`src/rtl/dn_rmw_writer.sv`:
```
// Write-port front end for the D0-D7 register RAM: byte/word writes are merged
// via read-modify-write, long writes go straight through. Owns the RAM port while busy.
module dn_rmw_writer #(
  parameter int unsigned ADDR_WIDTH = 3,
  parameter int unsigned DATA_WIDTH = 32
) (
  input  logic                  clock,
  input  logic                  reset,
  input  logic                  req_valid,
  output logic                  req_ready,
  input  logic [ADDR_WIDTH-1:0] req_address,
  input  logic [DATA_WIDTH-1:0] req_data,
  input  logic [2:0]            req_size,
  output logic                  done,
  output logic                  busy,
  input  logic [ADDR_WIDTH-1:0] rd_address,
  output logic [DATA_WIDTH-1:0] rd_data,
  output logic [ADDR_WIDTH-1:0] mem_address,
  output logic [DATA_WIDTH-1:0] mem_data_in,
  output logic                  mem_we,
  input  logic [DATA_WIDTH-1:0] mem_data_out
);

  typedef enum logic [1:0] {
    IDLE  = 2'd0,
    READ  = 2'd1,
    WRITE = 2'd2
  } state_t;

  state_t                state;
  logic [ADDR_WIDTH-1:0] address_q;
  logic [DATA_WIDTH-1:0] data_q;
  logic [2:0]            size_q;

  // Sequencer, request latch and the registered done pulse
  always_ff @(posedge clock or posedge reset) begin
    if (reset) begin
      state     <= IDLE;
      address_q <= '0;
      data_q    <= '0;
      size_q    <= '0;
      done      <= 1'b0;
    end else begin
      done <= 1'b0;
      unique case (state)
        IDLE: begin
          if (req_valid) begin
            address_q <= req_address;
            data_q    <= req_data;
            size_q    <= req_size;
            if (req_size[0] || req_size[1]) begin
              state <= READ;
            end else if (req_size[2]) begin
              state <= WRITE;
            end else begin
              done <= 1'b1;
            end
          end
        end
        READ: begin
          state <= WRITE;
        end
        WRITE: begin
          state <= IDLE;
          done  <= 1'b1;
        end
        default: begin
          state <= IDLE;
        end
      endcase
    end
  end

  // RAM port ownership: CPU read address in IDLE, latched target otherwise
  always_comb begin
    req_ready   = (state == IDLE);
    busy        = (state != IDLE);
    mem_we      = (state == WRITE);
    mem_address = (state == IDLE) ? rd_address : address_q;
  end

  // Merge: size bit0 wins over bit1 wins over bit2; upper target bits come from the RMW read
  always_comb begin
    mem_data_in = '0;
    if (size_q[0]) begin
      mem_data_in = {mem_data_out[DATA_WIDTH-1:8], data_q[7:0]};
    end else if (size_q[1]) begin
      mem_data_in = {mem_data_out[DATA_WIDTH-1:16], data_q[15:0]};
    end else if (size_q[2]) begin
      mem_data_in = data_q;
    end
  end

  assign rd_data = mem_data_out;

endmodule

```
`config.mk`:
```
export PLATFORM = ihp-sg13g2
export DESIGN_NAME = dn_rmw_writer
export DESIGN_NICKNAME = d
export VERILOG_FILES = /design/src/rtl/dn_rmw_writer.sv
export SDC_FILE = /design/constraint.sdc
export NUM_CORES = 1
export LEC_CHECK = 0
export BUFFER_PORTS_ARGS = -buffer_cell sg13g2_buf_2
export CORE_ASPECT_RATIO = 1.2
export CORE_MARGIN = 24
export CORE_UTILIZATION = 41
export DETAILED_ROUTE_END_ITERATION = 7
export PLACE_DENSITY = 0.79
export RECOVER_POWER = 100
export SLEW_MARGIN = 20
export SYNTH_ARGS = -nofsm -noshare
export SYNTH_HDL_FRONTEND = slang
export SYNTH_SLANG_ARGS = --single-unit
```
`constraint.sdc`:
```
create_clock -name clock -period 1 [get_ports clock]
set_input_delay 0.15 -clock clock [delete_from_list [all_inputs] [get_ports clock]]
set_output_delay 0.15 -clock clock [all_outputs]
set_load 0.01 [all_outputs]
```
==> results.sh, run 1 <==
export IMPL_finalCriticalPeriod_ns=1.10
export IMPL_required_ns=0.85
export IMPL_cts_num_sinks=41
export IMPL_root_buffer="buf_4"
export IMPL_setup_violations=56
export IMPL_syn_avg_cell_area_um2=17.4
export IMPL_p_per_area_mw_per_mm2=950
export IMPL_end_kind="primary output"
export IMPL_hp_class="primary input to flop"
export IMPL_fmax_mhz=908
export IMPL_antenna_cells=0
export IMPL_worstMarginPinSlew_ns=0.227
export IMPL_critPathSlowestCell="dfrbpq_1"
export IMPL_ctsHoldBuffers=0
export IMPL_synth_cell_types=16
export IMPL_ys_seq_area_frac=0.517
export IMPL_h_tree_depth=3
export IMPL_gp_congestion=0.573
export IMPL_start_util=0.429
export IMPL_drive_gt1_frac=0.424
export IMPL_max_cap_violations=0
export IMPL_worstSetupStartpointType="flop"
export IMPL_drc=0
export IMPL_drt_vias_per_instance=4.99
export IMPL_drv_fanout=0
export IMPL_rsz0062_at_grt="yes"
export IMPL_core_area_mm2=0.00906
export IMPL_crit_type="flop to primary output"
export IMPL_power_leakage_uw=0.268
export IMPL_wl_mm=9.63
export IMPL_crit_chain="buf_2 -> or2_2 -> buf_8 -> nand2_2 -> o21ai_1 -> buf_2"
export IMPL_detail_route_antenna_nets=0
export IMPL_timing_rr_start="state[0]$_DFFE_PP0P_"
export IMPL_synth_nets=299
export IMPL_slew_viol_final=0
export IMPL_layout_common_cells="111 x buf_2, 45 x buf_1, 41 x mux2_1"
export IMPL_cp_max_fo=5
export IMPL_cp_num_buf_inv=3
export IMPL_antenna_found_initial=0
export IMPL_overflow=0
export IMPL_n_tap_cell=0
export IMPL_placement_rows=27
export IMPL_top_layer="Metal4"
export IMPL_clockBufferDepth=2
export IMPL_final_cells=361
export IMPL_syn_to_final_growth_pct=36.6
export IMPL_tritoncts="done"
export IMPL_violations="negative setup slack"
export IMPL_finalCritPeriodShare=1.10
export IMPL_final_nets=432
export IMPL_die_width_um=137
export IMPL_hold_violations=0
export IMPL_first_pass_iters=4
export IMPL_critPathTopFamily="buffers and inverters"
export IMPL_critical_path_max_stage_delay_ns=0.18
export IMPL_metal3_length_mm=4.37
export IMPL_worst_slack_ns=-0.102
export IMPL_critPathArrivalTime_ns=0.95
export IMPL_wl_per_cell_um=26.7
export IMPL_vdd_drop_max_mv=6.88
export IMPL_gr_usage_all_layers=0.0618
export IMPL_grt_max_degree=9
export IMPL_grt_pass1_vias=2024
export IMPL_slew_headroom=0.909
export IMPL_ioPinCount=147
export IMPL_hp_start="req_data[13]"
export IMPL_die_area_mm2=0.0212
export IMPL_wl_metal2_mm=5.13
export IMPL_cts_buffers=9
export IMPL_final_common_cell="buf_2"
export IMPL_cp_common_cell="buf_2"
export IMPL_startpoint="size_q[1]$_DFFE_PP0P_"
export IMPL_vias=1803
export IMPL_hpwl_mm=8.11
export IMPL_synth_cell_area_mm2=0.00389
export IMPL_clk_pin_slew_ns=0.04
export IMPL_metal4_length_um=132
export IMPL_yosys_warnings=1
export IMPL_grt_pass1_wl_mm=14.1
export IMPL_finClkSkew_ns=0.00300
export IMPL_place_inst=334
export IMPL_synth_seq_cells=41
export IMPL_clk_latency_ns=0.23
export IMPL_syn_inst=223
export IMPL_status="finished with violations"
export IMPL_drtIter0Drc=56
export IMPL_io_buffers=130
export IMPL_die_h_um=155
export IMPL_setup_tns_final_ns=-3.24
[cell type report]
cell class	count	area (um^2)
Fill cell	523	3750
Inverter	3	16.3
Clock buffer	9	131
Multi-Input combinational cell	134	1560
Clock inverter	7	38.1
Timing Repair Buffer	167	1560
Sequential cell	41	2010
[path summary, 6_finish.rpt]
| kind | end | slack, ns | cells past startpoint |
|---|---|---|---|
| worst max-delay path | mem_data_in[11] | -0.10 | 6 |
| worst min-delay path | data_q[13]$_DFFE_PP0P_ | 0.11 | 2 |
| worst max register to register | size_q[0]$_DFFE_PP0P_ | -0.06 | 6 |
| worst min register to register | data_q[30]$_DFFE_PP0P_ | 0.32 | 1 |
| max in group asynchronous | data_q[18]$_DFFE_PP0P_ | 0.43 | 3 |
| min in group asynchronous | data_q[0]$_DFFE_PP0P_ | 0.27 | 2 |
[Yosys cell counts (all sizes together)]
cell type | count | area share
nand2 | 49 | 0.092
a21oi | 2 | 0.0047
o21ai | 24 | 0.056
buf | 45 | 0.093
dfrbpq | 41 | 0.52
inv | 3 | 0.0042
nor2b | 10 | 0.023
mux2 | 41 | 0.19
or2 | 2 | 0.0047
nor2 | 5 | 0.011
nand3 | 1 | 0.0023
[metrics by stage]
| step | hold slack [ns] | power [uW] | utilization | setup slack (ns) | cell area [um^2] |
|---|---|---|---|---|---|
| final | 0.109 | 5040 | 0.586 | -0.102 | 5310 |
| after global routing | 0.0868 | 5330 | 0.586 | -0.187 | 5310 |
| after CTS | 0.101 | 5030 | 0.582 | -0.0998 | 5280 |
| after detailed placement | 0.292 | 4160 | 0.544 | 0.104 | 4930 |
| after global placement | 0.276 | 4130 | 0.544 | 0.115 | 4930 |
| after floorplan | 0.260 | 3590 | - | 0.126 | 3890 |
[logic make-up (layout without fill, tap and decap cells)]
logic type	Yosys count	after routing	synth area share
AO/OA/AOI/OAI	26	26	0.0607
flip-flops	41	41	0.517
buffers and inverters	48	186	0.0975
multiplexers	41	41	0.191
AND/OR/NAND/NOR	67	67	0.134
[state kept, by name (all words and copies together), names as in the netlist]
register / flops
size_q: 3
done: 1
address_q: 3
state: 2
data_q: 32
[timing repair]
action | in CTS | in global routing
gates resized for setup | 28 | 13
cloned | 0 | 0
setup endpoints to repair | 35 | 64
setup buffers | 5 | 6
pin swaps | 26 | 7
[power by group]
group	internal, uW	switching [uW]
Combinational	854	660
Sequential	2670	131
Clock	351	373
[layer usage]
metal | GRT usage | up-vias
Metal1 | - | 1008
Metal2 | 0.150 | 779
Metal3 | 0.103 | 16
Metal5 | 0 | -
Metal4 | 0.000215 | 0
Note: power is estimated with default switching activity, not from simulation.
==> run 2, diff against run 1 <==
--- a/config.mk
+++ b/config.mk
@@ -8,9 +8,9 @@
 export BUFFER_PORTS_ARGS = -buffer_cell sg13g2_buf_2
 export CORE_ASPECT_RATIO = 1.2
 export CORE_MARGIN = 24
-export CORE_UTILIZATION = 41
+export CORE_UTILIZATION = 35
 export DETAILED_ROUTE_END_ITERATION = 7
-export PLACE_DENSITY = 0.79
+export PLACE_DENSITY = 0.69
 export RECOVER_POWER = 100
 export SLEW_MARGIN = 20
 export SYNTH_ARGS = -nofsm -noshare
==> results.sh, run 2 (synthesized netlist as in run 1, its figures left out) <==
export IMPL_die_area_mm2=0.0236
export IMPL_utilization=0.503
export IMPL_hold_violations=0
export IMPL_place_inst=333
export IMPL_worst_hold_slack_ns=0.107
export IMPL_root_buffer="buf_4"
export IMPL_start_util=0.369
export IMPL_crit_type="flop to primary output"
export IMPL_total_power_uw=5050
export IMPL_grt_max_degree=9
export IMPL_slew_viol_final=0
export IMPL_io_buffers=130
export IMPL_critPathSlowestCell="or2_2"
export IMPL_finalCriticalPeriod_ns=1.10
export IMPL_worstSetupStartpointType="flop"
export IMPL_required_ns=0.85
export IMPL_grt_pass1_vias=1970
export IMPL_drc=0
export IMPL_ioPinCount=147
export IMPL_core_area_mm2=0.0105
export IMPL_clk_pin_slew_ns=0.04
export IMPL_drtIter0Drc=49
export IMPL_fillers=645
export IMPL_syn_to_final_growth_pct=36.1
export IMPL_vdd_drop_max_mv=8.50
export IMPL_gp_congestion=0.567
export IMPL_slew_headroom=0.891
export IMPL_wl_per_cell_um=27.3
export IMPL_hp_class="primary input to flop"
export IMPL_end_kind="primary output"
export IMPL_antenna_cells=0
export IMPL_power_leakage_uw=0.358
export IMPL_die_h_um=163
export IMPL_place_area_mm2=0.00490
export IMPL_layout_common_cells="109 x buf_2, 41 x nand2_1, 41 x mux2_1"
export IMPL_grt_pass1_wl_mm=13.8
export IMPL_overflow=0
export IMPL_critPathArrivalTime_ns=0.95
export IMPL_first_pass_iters=4
export IMPL_cts_num_sinks=41
export IMPL_hpwl_mm=8.29
export IMPL_crit_chain="or2_2 -> buf_4 -> o21ai_1 -> buf_2"
export IMPL_critPathTopFamily="buffers and inverters"
export IMPL_drive_gt1_frac=0.427
export IMPL_placement_rows=29
export IMPL_cp_max_fo=8
export IMPL_p_per_area_mw_per_mm2=955
export IMPL_max_cap_violations=0
export IMPL_top_regs="data_q (32), address_q (3), size_q (3)"
export IMPL_fmax_mhz=910
export IMPL_vias=1785
export IMPL_design_area_mm2=0.00529
export IMPL_drt_vias_per_instance=5.01
export IMPL_detail_route_antenna_nets=0
export IMPL_wl_mm=9.72
export IMPL_n_tap_cell=0
export IMPL_largest_reg_flops=32
export IMPL_h_tree_depth=3
export IMPL_cp_num_buf_inv=2
export IMPL_status="finished with violations"
export IMPL_critical_path_max_stage_delay_ns=0.20
export IMPL_drv_fanout=0
export IMPL_final_nets=427
export IMPL_clockBufferDepth=2
export IMPL_final_cells=356
export IMPL_final_common_cell="buf_2"
export IMPL_violations="negative setup slack"
export IMPL_worstMarginPinSlew_ns=0.273
export IMPL_tritoncts="done"
export IMPL_antenna_found_initial=0
export IMPL_finClkSkew_ns=0.00272
export IMPL_finalCritPeriodShare=1.10
export IMPL_cts_buffers=9
export IMPL_setup_violations=71
export IMPL_regMostFlops="data_q"
export IMPL_rsz0062_at_grt="yes"
export IMPL_gr_usage_all_layers=0.0555
export IMPL_clk_latency_ns=0.23
export IMPL_worst_slack_ns=-0.0983
export IMPL_die_width_um=144
## run 2: cell count changes in the layout (fill, tap and decap cells not counted), sizes merged
cell,previous run,this run
buf,176,171
## run 2: final timing paths
check | startpoint | endpoint | slack, ns | cells past startpoint
max | size_q[1]$_DFFE_PP0P_ | mem_data_in[17] | -0.1 | 4
min | req_data[1] | data_q[1]$_DFFE_PP0P_ | 0.11 | 2
max reg2reg | state[1]$_DFFE_PP0P_ | data_q[11]$_DFFE_PP0P_ | -0.09 | 5
min reg2reg | data_q[7]$_DFFE_PP0P_ | data_q[7]$_DFFE_PP0P_ | 0.32 | 1
max in group asynchronous | reset | data_q[2]$_DFFE_PP0P_ | 0.47 | 3
min in group asynchronous | reset | done$_DFF_PP0_ | 0.25 | 2
## run 2: stage by stage
step | TNS (ns) | setup slack (ns)
final | -4.33 | -0.0983
after floorplan | 0 | 0.126
after global routing | -10.73 | -0.192
after detailed placement | 0 | 0.0533
after CTS | -2.79 | -0.126
after global placement | 0 | 0.109
## run 2: where the power goes
part	internal, uW	total, uW	switching, uW
sequential	2680	2800	126
combinational	855	1520	660
clock	351	733	381
total	3880	5050	1170
## run 2: worst reg2reg max path: cells and delay by family (launching register included)
family | cells | stage delay [ns]
flip-flops | 1 | 0.19
buffers and inverters | 2 | 0.30
AND/OR/NAND/NOR | 2 | 0.34
multiplexers | 1 | 0.16
## run 2: routing by layer
metal | GRT usage | routed length (um) | up-vias
Metal5 | 0 | 0 | -
Metal3 | 0.0993 | 4880 | 4
Metal1 | - | - | 994
Metal2 | 0.125 | 4840 | 787
Metal4 | 0.000196 | 5 | 0
## run 2: what timing repair did
| item | CTS | global route |
|---|---|---|
| setup endpoints to repair | 35 | 64 |
| setup buffers | 5 | 2 |
| hold buffers | 0 | 0 |
| pin swaps | 14 | 4 |
| gates resized for setup | 32 | 15 |
## run 2: area by class of cell
type / count / area, um^2 / share of cell area
clock buffer: 9 / 131 / 0.0247
inverter: 3 / 16.3 / 0.00309
multi-input combinational: 134 / 1550 / 0.293
timing repair buffer: 162 / 1540 / 0.291
sequential: 41 / 2010 / 0.381
clock inverter: 7 / 38.1 / 0.00720
==> run 3, diff against run 2 <==
--- a/config.mk
+++ b/config.mk
@@ -7,7 +7,7 @@
 export LEC_CHECK = 0
 export BUFFER_PORTS_ARGS = -buffer_cell sg13g2_buf_2
 export CORE_ASPECT_RATIO = 1.2
-export CORE_MARGIN = 24
+export CORE_MARGIN = 25
 export CORE_UTILIZATION = 35
 export DETAILED_ROUTE_END_ITERATION = 7
 export PLACE_DENSITY = 0.69
==> results.sh, run 3 (synthesized netlist as in run 1, its figures left out) <==
export IMPL_status="finished with violations"
export IMPL_violations="negative setup slack"
export IMPL_final_common_cell="buf_2"
export IMPL_top_regs="data_q (32), address_q (3), size_q (3)"
export IMPL_total_power_uw=5010
export IMPL_wl_mm=9.97
export IMPL_hp_class="primary input to flop"
export IMPL_antenna_found_initial=0
export IMPL_die_width_um=146
export IMPL_root_buffer="buf_4"
export IMPL_ioPinCount=147
export IMPL_metal4_length_um=45
export IMPL_gr_usage_all_layers=0.0568
export IMPL_die_h_um=165
export IMPL_seqPwrFrac=0.561
export IMPL_finalCritPeriodShare=1.12
export IMPL_ff_latch_area_mm2=0.00201
export IMPL_hpwl_mm=8.57
export IMPL_placement_rows=30
export IMPL_clk_pin_slew_ns=0.04
export IMPL_finalCriticalPeriod_ns=1.12
export IMPL_syn_to_final_growth_pct=35.3
export IMPL_place_inst=334
export IMPL_vdd_drop_max_mv=6.24
export IMPL_fillers=665
export IMPL_drtIter0Drc=53
export IMPL_metal3_length_mm=4.67
export IMPL_critPathArrivalTime_ns=0.97
export IMPL_regMostFlops="data_q"
export IMPL_start_util=0.359
export IMPL_hp_start="req_address[1]"
export IMPL_p_per_area_mw_per_mm2=953
export IMPL_first_pass_iters=4
export IMPL_worst_hold_slack_ns=0.112
export IMPL_startpoint="size_q[1]$_DFFE_PP0P_"
export IMPL_end_kind="primary output"
export IMPL_wl_metal2_mm=5.25
export IMPL_h_tree_depth=3
export IMPL_multi_input_area_mm2=0.00155
export IMPL_slew_viol_final=0
export IMPL_clock_power_share=0.144
export IMPL_pwr_share_comb=0.295
export IMPL_crit_type="flop to primary output"
export IMPL_wl_per_cell_um=28.2
export IMPL_drc=0
export IMPL_power_switching_uw=1160
export IMPL_antenna_cells=0
export IMPL_grt_pass1_vias=2022
export IMPL_place_area_mm2=0.00496
export IMPL_worstMarginPinSlew_ns=0.231
export IMPL_grt_pass1_wl_mm=14.6
export IMPL_final_cells=354
export IMPL_cts_num_sinks=41
export IMPL_r2r_slack_ns=-0.02
export IMPL_cp_max_fo=7
export IMPL_gp_congestion=0.602
export IMPL_worstSetupStartpointType="flop"
export IMPL_tritoncts="done"
export IMPL_final_nets=425
export IMPL_fmax_mhz=892
export IMPL_p_int_uw=3860
export IMPL_grt_max_degree=9
export IMPL_layout_common_cells="112 x buf_2, 41 x mux2_1, 40 x nand2_1"
export IMPL_utilization=0.486
export IMPL_die_area_mm2=0.0242
export IMPL_core_area_mm2=0.0108
export IMPL_cts_buffers=9
export IMPL_timing_rr_start="state[1]$_DFFE_PP0P_"
export IMPL_vias=1785
export IMPL_finClkSkew_ns=0.00277
export IMPL_n_tap_cell=0
export IMPL_rsz0062_at_grt="yes"
export IMPL_netSwitchingFraction=0.231
export IMPL_power_leakage_uw=0.380
export IMPL_drv_fanout=0
export IMPL_max_cap_violations=0
export IMPL_hold_violations=0
export IMPL_io_buffers=130
export IMPL_drive_gt1_frac=0.429
export IMPL_worst_slack_ns=-0.121
export IMPL_setup_violations=53
export IMPL_largest_reg_flops=32
export IMPL_clockBufferDepth=2
export IMPL_clk_latency_ns=0.23
export IMPL_detail_route_antenna_nets=0
export IMPL_drt_vias_per_instance=5.04
export IMPL_design_area_mm2=0.00526
export IMPL_slew_headroom=0.908
export IMPL_overflow=0
export IMPL_required_ns=0.85
[run 3: layout make-up]
cell class                 count  share of cell area
clock buffer                   9              0.0248
clock inverter                 7             0.00724
inverter                       3             0.00310
multi-input combinational    134               0.296
sequential                    41               0.382
timing repair buffer         160               0.287
[run 3: what timing repair did]
action	CTS	global route
setup buffers	3	1
pin swaps	27	5
hold buffers	0	0
setup endpoints to repair	35	69
gates resized for setup	28	6
[run 3: critical path, stage by stage (launching register included)]
cell	delay [ns]
dfrbpq_2	0.19
or2_2	0.23
buf_8	0.12
o21ai_1	0.10
buf_2	0.12
[run 3: path summary, 6_finish.rpt]
path,end,depth (start not counted)
setup reg to reg,data_q[5]$_DFFE_PP0P_,6
setup / recovery,mem_data_in[22],4
min in group asynchronous,data_q[8]$_DFFE_PP0P_,2
hold reg to reg,state[1]$_DFFE_PP0P_,1
max in group asynchronous,state[0]$_DFFE_PP0P_,4
hold / removal,address_q[1]$_DFFE_PP0P_,2
[run 3: through the flow]
step | TNS, ns | worst slack [ns]
6_report | -3.18 | -0.121
5_1_grt | -8.74 | -0.203
4_1_cts | -3.82 | -0.141
3_5_place_dp | 0 | 0.0524
3_3_place_gp | 0 | 0.0978
2_1_floorplan | 0 | 0.126
[run 3: per-layer routing]
| layer | vias to the layer above | GRT usage | share of wire |
|---|---|---|---|
| Metal3 | 13 | 0.0945 | 0.47 |
| Metal5 | - | 0 | 0.00020 |
| Metal1 | 993 | - | - |
| Metal2 | 777 | 0.138 | 0.53 |
| Metal4 | 2 | 0.000196 | 0.0045 |
[run 3: power by group through the flow]
stage	logic [uW]	registers (uW)	clock network [uW]
floorplan	815	2780	0
finish	1480	2810	724
global placement	1340	2820	0
detailed placement	1360	2830	0
CTS	1510	2820	748
global route	1630	2850	803
